--- config.mk ---
export PLATFORM = asap7
export DESIGN_NAME = prog_loader
export DESIGN_NICKNAME = d
export VERILOG_FILES = /design/src/rtl/prog_loader.sv
export SDC_FILE = /design/constraint.sdc
export NUM_CORES = 1
export LEC_CHECK = 0
export BUFFER_PORTS_ARGS = -buffer_cell BUFx4_ASAP7_75t_R
export CORE_ASPECT_RATIO = 0.9
export CORE_MARGIN = 1
export CORE_UTILIZATION = 43
export CORNER = TC
export CTS_CLUSTER_DIAMETER = 40
export CTS_CLUSTER_SIZE = 12
export DETAILED_ROUTE_END_ITERATION = 6
export PLACE_DENSITY = 0.71
export SLEW_MARGIN = 20
export SYNTH_ARGS = -nofsm -noshare
export SYNTH_HDL_FRONTEND = slang
export SYNTH_SLANG_ARGS = --single-unit
--- constraint.sdc ---
# times in ps, capacitances in fF
create_clock -name i_clk -period 610 [get_ports i_clk]
set_clock_uncertainty 10 [all_clocks]
set_input_delay 122 -clock i_clk [delete_from_list [all_inputs] [get_ports i_clk]]
set_output_delay 122 -clock i_clk [all_outputs]
set_load 5 [all_outputs]
--- src/rtl/prog_loader.sv ---
// prog_loader: receives a program over a byte-wide 4-phase host handshake and writes 16-bit words
// into instruction memory while holding the CPU in reset. Optional build macro: PROG_LOADER_CHECKSUM_EN.
module prog_loader #(
  parameter int ADDR_W      = 8,
  parameter int DATA_W      = 16,
  parameter int SYNC_STAGES = 2
) (
  input  logic              i_clk,
  input  logic              i_rst_n,
  input  logic              i_load_req,
  input  logic [7:0]        i_byte_in,
  input  logic              i_byte_stb,
  output logic              o_byte_ack,
  output logic              o_mem_we,
  output logic [ADDR_W-1:0] o_mem_addr,
  output logic [DATA_W-1:0] o_mem_wdata,
  output logic              o_cpu_hold,
  output logic              o_load_done,
  output logic              o_load_err
);

  typedef enum logic [2:0] {
    S_IDLE,
    S_LEN,
    S_HI,
    S_LO,
    S_WR,
`ifdef PROG_LOADER_CHECKSUM_EN
    S_CHK,
`endif
    S_DONE
  } state_t;

  state_t r_state, w_nextState;

  logic [SYNC_STAGES-1:0] r_reqSync, r_stbSync;
  logic                   r_reqPrev, r_stbPrev;
  logic                   w_req, w_stb, w_reqRise, w_accept;
  logic                   w_active, w_abort, w_lastWord;
  logic                   r_byteAck, r_loadDone, r_loadErr;
  logic [7:0]             r_hi;
  logic [8:0]             r_len, r_wordCnt;
  logic [ADDR_W-1:0]      r_memAddr;
  logic [DATA_W-1:0]      r_memWdata;
`ifdef PROG_LOADER_CHECKSUM_EN
  logic [7:0]             r_xor;
`endif

  // Host signals are asynchronous; all edge detection uses the synchronized copies.
  always_ff @(posedge i_clk or negedge i_rst_n) begin
    if (!i_rst_n) begin
      r_reqSync <= '0;
      r_stbSync <= '0;
      r_reqPrev <= 1'b0;
      r_stbPrev <= 1'b0;
    end else begin
      r_reqSync <= {r_reqSync[SYNC_STAGES-2:0], i_load_req};
      r_stbSync <= {r_stbSync[SYNC_STAGES-2:0], i_byte_stb};
      r_reqPrev <= w_req;
      r_stbPrev <= w_stb;
    end
  end

  assign w_req      = r_reqSync[SYNC_STAGES-1];
  assign w_stb      = r_stbSync[SYNC_STAGES-1];
  assign w_reqRise  = w_req & ~r_reqPrev;
  assign w_accept   = w_stb & ~r_stbPrev & ~r_byteAck;
  assign w_active   = (r_state != S_IDLE) && (r_state != S_DONE);
  assign w_abort    = w_active & ~w_req;
  assign w_lastWord = (r_wordCnt + 9'd1) == r_len;

  always_ff @(posedge i_clk or negedge i_rst_n) begin
    if (!i_rst_n) r_state <= S_IDLE;
    else          r_state <= w_nextState;
  end

  always_comb begin
    w_nextState = r_state;
    case (r_state)
      S_IDLE: if (w_reqRise) w_nextState = S_LEN;
      S_LEN:  if (w_accept)  w_nextState = S_HI;
      S_HI:   if (w_accept)  w_nextState = S_LO;
      S_LO:   if (w_accept)  w_nextState = S_WR;
      S_WR: begin
        if (w_lastWord) begin
`ifdef PROG_LOADER_CHECKSUM_EN
          w_nextState = S_CHK;
`else
          w_nextState = S_DONE;
`endif
        end else begin
          w_nextState = S_HI;
        end
      end
`ifdef PROG_LOADER_CHECKSUM_EN
      S_CHK:  if (w_accept)  w_nextState = S_DONE;
`endif
      S_DONE: w_nextState = S_IDLE;
      default: w_nextState = S_IDLE;
    endcase
    // A write already in WR still pulses this cycle; only the next state is overridden.
    if (w_abort) w_nextState = S_IDLE;
  end

  always_comb begin
    o_mem_we    = (r_state == S_WR);
    o_cpu_hold  = w_active;
    o_byte_ack  = r_byteAck;
    o_mem_addr  = r_memAddr;
    o_mem_wdata = r_memWdata;
    o_load_done = r_loadDone;
    o_load_err  = r_loadErr;
  end

  always_ff @(posedge i_clk or negedge i_rst_n) begin
    if (!i_rst_n) begin
      r_byteAck  <= 1'b0;
      r_loadDone <= 1'b0;
      r_loadErr  <= 1'b0;
      r_hi       <= '0;
      r_len      <= '0;
      r_wordCnt  <= '0;
      r_memAddr  <= '0;
      r_memWdata <= '0;
`ifdef PROG_LOADER_CHECKSUM_EN
      r_xor      <= '0;
`endif
    end else begin
      if (w_accept)    r_byteAck <= 1'b1;
      else if (!w_stb) r_byteAck <= 1'b0;

      if (r_state == S_IDLE && w_reqRise) begin
        r_loadDone <= 1'b0;
        r_loadErr  <= 1'b0;
        r_memAddr  <= '0;
        r_wordCnt  <= '0;
`ifdef PROG_LOADER_CHECKSUM_EN
        r_xor      <= '0;
`endif
      end

      // Bytes accepted in IDLE, WR or DONE are acknowledged but dropped.
      if (w_accept) begin
        case (r_state)
          S_LEN: r_len      <= (i_byte_in == 8'd0) ? 9'd256 : {1'b0, i_byte_in};
          S_HI:  r_hi       <= i_byte_in;
          S_LO:  r_memWdata <= {r_hi, i_byte_in};
`ifdef PROG_LOADER_CHECKSUM_EN
          S_CHK: if (i_byte_in != r_xor) r_loadErr <= 1'b1;
`endif
          default: ;
        endcase
`ifdef PROG_LOADER_CHECKSUM_EN
        if (r_state == S_LEN || r_state == S_HI || r_state == S_LO)
          r_xor <= r_xor ^ i_byte_in;
`endif
      end

      if (r_state == S_WR) begin
        r_memAddr <= r_memAddr + ADDR_W'(1);
        r_wordCnt <= r_wordCnt + 9'd1;
      end

      if (w_abort) r_loadErr <= 1'b1;
      if (w_nextState == S_DONE && r_state != S_DONE) r_loadDone <= 1'b1;
    end
  end

endmodule
# Word-level counts from Yosys, hierarchy flattened
# Index checks and enable logic that the tools add are counted.
[word_totals] output_inout_bits=29 register_bits=62 inputBits=12 wordCells=60
[classes] bitwise=8 eq_ne=8 reduce_logical=12 n_mux=17 n_addsub=2
[ops] op="two-way mux 9 bit" n=3
[ops] op="two-way mux 3 bit" n=6
[ops] op="two-way mux 8 bit" n=2
[ops] op="one-hot mux 3 bit (5 select lines)" n=1
[ops] op="adder 9 x 1 -> 9 bit, second input constant" n=1
[ops] op="equality test 9 bit" n=1
[ops] op="adder 8 x 1 -> 8 bit, second input constant" n=1
[ops] op="logical NOT 8 bit" n=1
[ops] op="equality test 3 x 2 -> 1 bit, second input constant" n=2
[ops] op="equality test 3 bit, second input constant" n=2
[ops] op="AND reduction 2 bit" n=3
[ops] op="nonzero test 2 bit" n=3
[ops] op="two-way mux 1 bit" n=5
[ops] op="AND 1 bit" n=4
[ops] op="NOT 1 bit" n=4
[ops] op="equality test 3 x 1 -> 1 bit, second input constant" n=1
[ops] op="logical AND 1 bit" n=3
[ops] op="logical NOT 3 bit" n=1
[ops] op="inequality test 3 bit, second input constant" n=1
[ops] op="nonzero test 3 bit" n=1
[ops] op="inequality test 2 x 1 -> 1 bit, second input constant" n=1

# Depth between registers and ports, before layout
# Gate-level depths: netlist (run 1).
[depth] ltp_word=9 ltp_mapped=8 ltp_nobuf=6

# Least setup slack after synthesis (run 1)
# OpenSTA, ideal clock, no wires.
[synth_path] kind="register to output" from="register r_state[1]" to="output o_mem_we" n_path_buf=3 t_arrival_ps=226.5 required_time_ps=478.0 path_stages_with_launch=7 setup_slack_ps=251.5 cell_sequence="DFFASRHQNx1 > BUFx2 > INVx1 > OR3x1 > INVx1 > BUFx2 > BUFx2"
[synth_via] elab_chain_cells=1
[synth_rtl] element="start, declared" line_no="34" rtl="state_t r_state, w_nextState;"
[synth_rtl] element="start signal, assigned" line_no="74" rtl="else r_state <= w_nextState;"
[synth_rtl] element="equality test 3 bit" line_no="106" rtl="o_mem_we = (r_state == S_WR);"
[synth_rtl] element="end, declared" line_no="14" rtl="output logic o_mem_we,"
# Every way passes these cells.

# Final worst setup path (run 1)
# Ends and elaborated chain as after synthesis.

==> impl_metrics.ini, run 1 <==
[logic_synthesis]
yosys_warnings = 1
syn_area_per_cell_um2 = 0.147
netlist_instances = 311
syn_area_um2 = 45.6
yosysSeqAreaShare = 0.516
synth_seq_cells = 62
yosysUniqueCellTypes = 31

[cells_and_area]
insertedDiodeCount = 0
fillers = 543
syn2layout_area_growth_pct = 20.4
instances_no_fill = 482
layout-drive-gt1-share = 0.308
layout.nets = 420

[global_routing]
grt_pass1_wl_um = 1310
grt_max_degree = 63
track_usage = 0.0670
grt-ovfl-total = 0
grt_pass1_vias = 2822

[worst_hold_path]
hp-class = flop to flop
hold_depth = 1

[power_and_ir_drop]
power.clock.fraction = 0.206
seqPwrFrac = 0.389
p_switching_uw = 155
sw_frac_of_total = 0.350
peakVddDrop_mv = 2.17
report.power.total_uw = 443
pwr-share-comb = 0.405
p_per_area_nw_per_um2 = 8060
intPower_uw = 288
p_leak_nw = 39.1

[placed_design]
portBuffers = 40
pre_cts_ws_ps = 171
hpwl_um = 563
place_inst = 467
gp_congestion = 0.550

[setup_path]
arrival_ps = 351
cp.required_ps = 478
r2r_cells = 7
critPathKind = flop to output port
startpoint_type = flop
cp_max_fo = 13
end_kind = output port

[floorplanning]
die_w_um = 12.9
die_h_um = 11.8
rows = 35
start_util = 0.447
core-area_um2 = 102
die_area_um2 = 151
ios = 41

[status]
status = finished, final reports clean

[timing]
layout_min_cycle_time_ps = 483
maxSlewViolCount = 0
finalSetupTns_ps = 0
fmax_mhz = 2070
whs_ps = 37.3
setup_viol = 0
relSlewSlack = 0.477
period_share = 0.792
tightest_slew_ps = 167
fin_ws_ps = 127
finalHoldViolCount = 0
rsz0062_at_grt = false

[cts]
numCtsBuffers = 9
postCtsSetupBuffers = 0
h-tree-depth = 3
cts_tree = built
cts.sinks = 62
clk_latency_ps = 61
cts_resized = 0
path_clk_slew_ps = 21
cts_root_buf = BUFx4
clk_path_buf_depth = 2
cts_hold_buf = 0

[route]
dr.pass1.iters = 2
vias_per_cell = 6.29
via_count = 3031
drt-total-wl_um = 793
first_iter_violations = 75
remaining_drc_errors = 0
detail-route-antenna-nets = 0
post_drt_wl_per_cell_um = 1.65

[job]
drv_cap = 0
sequential cells by signal, indices dropped and copies added, names as in the netlist:
register and count:
r_reqPrev 1, r_wordCnt 9, r_hi 8, o_load_err 1, o_load_done 1, r_len 9, r_reqSync 2, o_mem_addr 8
r_state 3, o_mem_wdata 16, r_stbPrev 1, o_byte_ack 1, r_stbSync 2
cell families (layout without fill, tap and decap cells):
family | after synthesis | count (layout) | share of synthesized area
other | 1 | 62 | 0.000960
XOR/XNOR | 11 | 11 | 0.0390
AO/OA/AOI/OAI | 88 | 88 | 0.196
AND/OR/NAND/NOR | 86 | 86 | 0.175
buffers and inverters | 63 | 103 | 0.0736
flip-flops | 62 | 62 | 0.516
placed cells by master, fill, tap and decap left out:
master,synthesis,final
DFFASRHQNx1,62,62
TIEHIx1,1,62
INVx4,0,1
AO31x2,1,1
OR2x2,7,7
BUFx4,0,49
OAI21x1,10,10
AND2x2,6,6
NOR3x1,1,1
AND4x1,1,1
AO21x2,3,3
AO21x1,30,30
OA222x2,1,1
BUFx3,1,1
INVx3,0,1
NOR2x1,6,6
BUFx10,0,2
XOR2x2,1,1
AND5x1,1,1
NAND2x1,27,27
OR5x1,2,2
AND3x1,18,18
AND4x2,2,2
AO32x1,1,1
OR3x1,8,8
OA21x2,41,41
INVx1,47,47
XNOR2x2,9,9
XNOR2x1,1,1
OR4x1,5,5
BUFx8,0,1
BUFx2,13,1
AOI21x1,1,1
NAND3x1,2,2
worst paths after layout:
| check | from | to | slack (ps) |
|---|---|---|---|
| max | r_state[1] | o_mem_we | 127 |
| min | r_reqSync[0] | r_reqSync[1] | 37 |
| max in group asynchronous | i_rst_n | r_wordCnt[0] | 472 |
| max reg2reg | r_state[1] | r_wordCnt[1] | 163 |
| min in group asynchronous | i_rst_n | o_mem_wdata[13] | 74 |
| min reg2reg | r_reqSync[0] | r_reqSync[1] | 37 |
synth_stat cells:
library cell,instances,share of area
AND2x2,6,0.012
AND3x1,18,0.035
AND4x1,1,0.0022
AND4x2,2,0.0051
AND5x1,1,0.0026
AO21x1,30,0.058
AO21x2,3,0.0067
AO31x2,1,0.0051
AO32x1,1,0.0026
AOI21x1,1,0.0026
BUFx2,13,0.021
BUFx3,1,0.0019
BUFx4f,1,0.0026
BUFx6f,1,0.0032
DFFASRHQNx1,62,0.52
INVx1,47,0.045
NAND2x1,27,0.052
NAND3x1,2,0.0070
NOR2x1,6,0.012
NOR3x1,1,0.0035
OA21x2,41,0.092
OA222x2,1,0.0038
OAI21x1,10,0.026
OR2x2,7,0.013
OR3x1,8,0.015
OR4x1,5,0.011
OR5x1,2,0.0051
TIEHIx1,1,0.00096
XNOR2x1,1,0.0038
XNOR2x2,9,0.032
XOR2x2,1,0.0035
metrics by stage:
| stage | utilization | cell area, um^2 |
|---|---|---|
| final | 0.538 | 54.9 |
| after CTS | 0.538 | 54.9 |
| after detailed placement | 0.521 | 53.2 |
| after global routing | 0.538 | 54.9 |
| after floorplan | - | 48.2 |
| after global placement | 0.521 | 53.2 |
area by class of cell:
class	count	area [um^2]	area share
clock inverters	2	0.160	0.00292
multi-input cells	185	18.7	0.340
repair buffers	41	4.17	0.0760
tie cells	62	2.71	0.0494
flip-flops and latches	62	23.5	0.428
well taps	70	2.04	0.0372
inverters	47	2.06	0.0375
clock buffers	13	1.57	0.0287
critical path, stage by stage (launching register included):
cell and delay [ps]:
DFFASRHQNx1 88, INVx1 61, OR3x1 73, INVx1 26
BUFx4 38
power by group through the flow:
stage          clock network (mW)  registers [mW]  logic [mW]
6_report                   0.0912           0.172       0.179
5_1_grt                    0.0963           0.174       0.187
4_1_cts                    0.0924           0.172       0.180
3_5_place_dp                    0           0.175       0.179
3_3_place_gp                    0           0.174       0.178
2_1_floorplan                   0           0.170       0.139
layer usage:
| layer | GRT usage | wire length, um |
|---|---|---|
| M7 | 0 | 0 |
| M6 | 0 | 0 |
| M5 | 0.0221 | 32 |
| M4 | 0.0320 | 69 |
| M3 | 0.130 | 385 |
| M2 | 0.146 | 305 |
Note: power is estimated with default switching activity, not from simulation.
==> run 2: changes to the inputs <==
--- a/config.mk
+++ b/config.mk
@@ -13,7 +13,7 @@
 export CTS_CLUSTER_DIAMETER = 40
 export CTS_CLUSTER_SIZE = 12
 export DETAILED_ROUTE_END_ITERATION = 6
-export PLACE_DENSITY = 0.71
+export PLACE_DENSITY = 0.73
 export SLEW_MARGIN = 20
 export SYNTH_ARGS = -nofsm -noshare
 export SYNTH_HDL_FRONTEND = slang
==> constraint.sdc (replaced) <==
# times in ps, capacitances in fF
create_clock -name i_clk -period 420 [get_ports i_clk]
set_clock_uncertainty 10 [all_clocks]
set_input_delay 84 -clock i_clk [delete_from_list [all_inputs] [get_ports i_clk]]
set_output_delay 84 -clock i_clk [all_outputs]
set_load 5 [all_outputs]
==> run 2 against run 1 <==
  * Register-to-register slack got worse by 100 ps
  * Clock-buffer cell count decreased by 3
  * Sequential cell count stayed put
  * Core utilization rose by 0.27 points
  * Final cell count increased by 1.0%
  * Wire length is 3.3% higher
  * Final area rose by 0.50%
  * Worst hold slack lost 20 ps
  * Total power grew 45%
  * Critical path depth unchanged
  * Largest cell class unchanged
==> impl_metrics.ini, run 2 (synthesized netlist as in run 1, its figures left out) <==
[status]
status = finished, final reports clean

[setup_path]
critPathSlowestCell = DFFASRHQNx1
r2r_cells = 6
end_kind = output port
ff2ff_setup_slack_ps = 59
path_common_cell = INVx1
r2r-end = r_state[2]
cp.required_ps = 326
startpoint_type = flop
arrival_ps = 304
cp_max_fo = 13
slowest_delay_ps = 62
worstPathCellList = INVx1 -> OR3x1 -> INVx1 -> BUFx4
critPathKind = flop to output port
timing.rr.start = r_wordCnt[2]

[timing]
fmax_mhz = 2510
setup_viol = 0
finalHoldViolCount = 0
tightest_slew_ps = 165
relSlewSlack = 0.485
fin_ws_ps = 22.2
maxSlewViolCount = 0
layout_min_cycle_time_ps = 398
period_share = 0.947
rsz0062_at_grt = false
whs_ps = 17.1
finalSetupTns_ps = 0

[cts]
path_clk_slew_ps = 23
cts_tree = built
cts_root_buf = BUFx4
cts_hold_buf = 0
postCtsSetupBuffers = 0
cts.sinks = 62
cts_resized = 0
h-tree-depth = 3
clk_latency_ps = 63
clk_path_buf_depth = 2
numCtsBuffers = 9

[route]
detail-route-antenna-nets = 0
first_iter_violations = 108
post_drt_wl_per_cell_um = 1.68
drt-total-wl_um = 819
remaining_drc_errors = 0
via_count = 3100
vias_per_cell = 6.37
dr.pass1.iters = 2

[cells_and_area]
final_cell_mix = DFFASRHQNx1 (62), TIEHIx1 (62), BUFx4 (49), INVx1 (47), OA21x2 (41)
largest_register_ffs = 16
layout-drive-gt1-share = 0.317
insertedDiodeCount = 0
fin_area_um2 = 55.2
syn2layout_area_growth_pct = 21.0
layout.nets = 424

[worst_hold_path]
hp-class = primary input to flop
hold_depth = 1
holdPathEnd = r_reqSync[0]
min-delay-start = i_load_req

[placed_design]
portBuffers = 40
pre_cts_ws_ps = 62.5
gp_congestion = 0.558
placed_area_um2 = 53.5
hpwl_um = 586

[floorplanning]
ios = 41
rows = 35
die_h_um = 11.8
die_w_um = 12.9
core-area_um2 = 102
start_util = 0.447
die_area_um2 = 151

[global_routing]
grt_pass1_wl_um = 1340
grt_max_degree = 63
grt_pass1_vias = 2926
track_usage = 0.0686
grt-ovfl-total = 0

[power_and_ir_drop]
report.power.total_uw = 641
p_per_area_nw_per_um2 = 11600
peakVddDrop_mv = 2.90
p_leak_nw = 39.7

[job]
drv_cap = 0
==> run 2: cell types whose count changed in the layout (fill, tap and decap cells not counted), sizes merged <==
cell | before | now
BUF | 54 | 55
INV | 49 | 53
==> run 2: worst max-delay path by stage <==
stage,startpoint,end,slack [ps],cells after the start
2_1_floorplan,r_wordCnt[2],o_load_done,80,7
3_3_place_gp,r_wordCnt[2],r_state[2],71,6
3_5_place_dp,r_wordCnt[2],r_state[2],62,6
4_1_cts,r_state[1],o_mem_we,20,4
5_1_grt,r_state[1],o_mem_we,5,4
6_report,r_state[1],o_mem_we,22,4
==> run 2: metrics by stage <==
| stage | utilization | std cells |
|---|---|---|
| 6_report | 0.541 | 487 |
| 5_1_grt | 0.541 | 487 |
| 4_1_cts | 0.541 | 487 |
| 3_5_place_dp | 0.524 | 471 |
| 3_3_place_gp | 0.524 | 471 |
| 2_1_floorplan | - | 372 |
==> run 2: where the power goes <==
part,internal (mW),total (mW),switching (mW)
logic,0.133,0.265,0.131
clock network,0.0556,0.128,0.0725
registers,0.215,0.248,0.0327
total,0.404,0.641,0.237
==> run 2: layout make-up <==
class / instances / area [um^2]
fill: 518 / 46.9
timing repair buffer: 45 / 4.52
clock buffer: 10 / 1.12
tie: 62 / 2.71
tap: 70 / 2.04
sequential: 62 / 23.5
clock inverter: 6 / 0.539
multi-input combinational: 185 / 18.7
inverter: 47 / 2.06
==> run 2: routing by layer <==
| metal | share of wire | wire [um] | up-vias | track usage |
|---|---|---|---|---|
| M1 | - | - | 1158 | - |
| M2 | 0.39 | 321 | 1736 | 0.156 |
| M3 | 0.48 | 394 | 168 | 0.131 |
| M4 | 0.084 | 69 | 38 | 0.0248 |
| M5 | 0.040 | 33 | 0 | 0.0256 |
| M6 | 0 | 0 | 0 | 0 |
| M7 | 0 | 0 | - | 0 |
==> run 2: critical path: cells and delay by family, from the launching register on <==
family / cells / cell delay, ps
buffers and inverters: 3 / 134
DFF: 1 / 61
and+or+nand+nor: 1 / 42
==> run 3: changes to the inputs <==
--- a/config.mk
+++ b/config.mk
@@ -8,12 +8,12 @@
 export BUFFER_PORTS_ARGS = -buffer_cell BUFx4_ASAP7_75t_R
 export CORE_ASPECT_RATIO = 0.9
 export CORE_MARGIN = 1
-export CORE_UTILIZATION = 43
+export CORE_UTILIZATION = 53
 export CORNER = TC
 export CTS_CLUSTER_DIAMETER = 40
 export CTS_CLUSTER_SIZE = 12
 export DETAILED_ROUTE_END_ITERATION = 6
-export PLACE_DENSITY = 0.73
+export PLACE_DENSITY = 0.85
 export SLEW_MARGIN = 20
 export SYNTH_ARGS = -nofsm -noshare
 export SYNTH_HDL_FRONTEND = slang
==> run 3 against run 2 <==
  * Via count shrank 2.2%
  * Maximum frequency fell by 0.49%
  * Clock-buffer cell count rose by 4
  * Largest power group unchanged
==> impl_metrics.ini, run 3 (synthesized netlist as in run 1, its figures left out) <==
[status]
status = finished, final reports clean

[route]
route.m3.wl_um = 383
remaining_drc_errors = 0
drt-total-wl_um = 771
m2Wirelength_um = 267
via_count = 3031
vias_per_cell = 6.31
first_iter_violations = 86
detail-route-antenna-nets = 0
top_layer = M5
post_drt_wl_per_cell_um = 1.61
wl_m4_um = 72
dr.pass1.iters = 4

[setup_path]
slowest_delay_ps = 91
end_kind = output port
timing.rr.start = r_wordCnt[2]
cp_max_fo = 12
critPathSlowestCell = DFFASRHQNx1
timing.critical_path.from = r_state[1]
crit_buf_inv = 3
worstPathCellList = INVx1 -> OR3x1 -> INVx1 -> BUFx4
cp.required_ps = 326
path_delay_family = buffers and inverters
arrival_ps = 306
critPathKind = flop to output port
path_common_cell = INVx1
startpoint_type = flop

[floorplanning]
die_w_um = 11.8
die_area_um2 = 127
core-area_um2 = 84.0
rows = 32
ios = 41
die_h_um = 10.8
start_util = 0.543

[timing]
fmax_mhz = 2500
layout_min_cycle_time_ps = 400
whs_ps = 17.2
maxSlewViolCount = 0
tightest_slew_ps = 161
relSlewSlack = 0.497
period_share = 0.952
setup_viol = 0
rsz0062_at_grt = false
finalHoldViolCount = 0
finalSetupTns_ps = 0

[global_routing]
grt_pass1_wl_um = 1280
grt-ovfl-total = 0
grt_pass1_vias = 2883
grt_max_degree = 63
track_usage = 0.0797

[cts]
cts_tree = built
cts_resized = 0
clk_latency_ps = 62
path_clk_slew_ps = 29
cts_hold_buf = 0
numCtsBuffers = 9
postCtsSetupBuffers = 0
cts.sinks = 62
clk_path_buf_depth = 2
cts_root_buf = BUFx2
h-tree-depth = 3

[cells_and_area]
fillers = 425
layout-drive-gt1-share = 0.315
largest_register_ffs = 16
layout.nets = 424
insertedDiodeCount = 0
multi_input_area_um2 = 18.7
instances_no_fill = 480
final_cell_mix = DFFASRHQNx1 (62), TIEHIx1 (62), INVx1 (47), OA21x2 (41), BUFx4 (40)
seq_area_um2 = 23.5
syn2layout_area_growth_pct = 20.8

[placed_design]
hpwl_um = 573
gp_congestion = 0.554
place_inst = 465
portBuffers = 40

[power_and_ir_drop]
peakVddDrop_mv = 4.17
p_leak_nw = 39.8
p_per_area_nw_per_um2 = 11600

[job]
drv_cap = 0

[worst_hold_path]
min-delay-start = i_byte_stb
hp-class = primary input to flop
## run 3: power by group
part | leakage (nW) | switching [mW] | internal, mW
clock | 2.11 | 0.0607 | 0.0680
sequential | 10.1 | 0.0341 | 0.215
combinational | 27.6 | 0.130 | 0.133
total | 39.8 | 0.224 | 0.416
## run 3: final timing paths
path                       slack, ps  cells after the start              to
setup / recovery                  20                      4        o_mem_we
hold / removal                    17                      1    r_stbSync[0]
setup reg to reg                  54                      6      r_state[0]
hold reg to reg                   31                      1    r_stbSync[1]
max in group asynchronous        320                      1   o_mem_addr[7]
min in group asynchronous         32                      1  o_mem_wdata[0]
## run 3: final cells by class
class / count / area share
Inverter: 47 / 0.0374
Clock buffer: 14 / 0.0294
Tap cell: 64 / 0.0339
Timing Repair Buffer: 45 / 0.0821
Multi-Input combinational cell: 185 / 0.339
Sequential cell: 62 / 0.427
Tie cell: 62 / 0.0493
Clock inverter: 1 / 0.00159
## run 3: metal layers
| layer | vias up | track usage |
|---|---|---|
| M7 | - | 0 |
| M2 | 1639 | 0.174 |
| M3 | 191 | 0.155 |
| M1 | 1158 | - |
| M4 | 43 | 0.0236 |
| M6 | 0 | 0 |
| M5 | 0 | 0.0409 |
## run 3: stage by stage
stage | total power [mW] | worst slack (ps) | instance area [um^2] | utilization
finish | 0.641 | 20.2 | 55.0 | 0.655
global route | 0.661 | 5.80 | 55.0 | 0.655
CTS | 0.643 | 18.2 | 55.0 | 0.655
detailed placement | 0.517 | 63.1 | 53.3 | 0.635
global placement | 0.514 | 72.2 | 53.3 | 0.635
floorplan | 0.449 | 79.6 | 48.2 | -
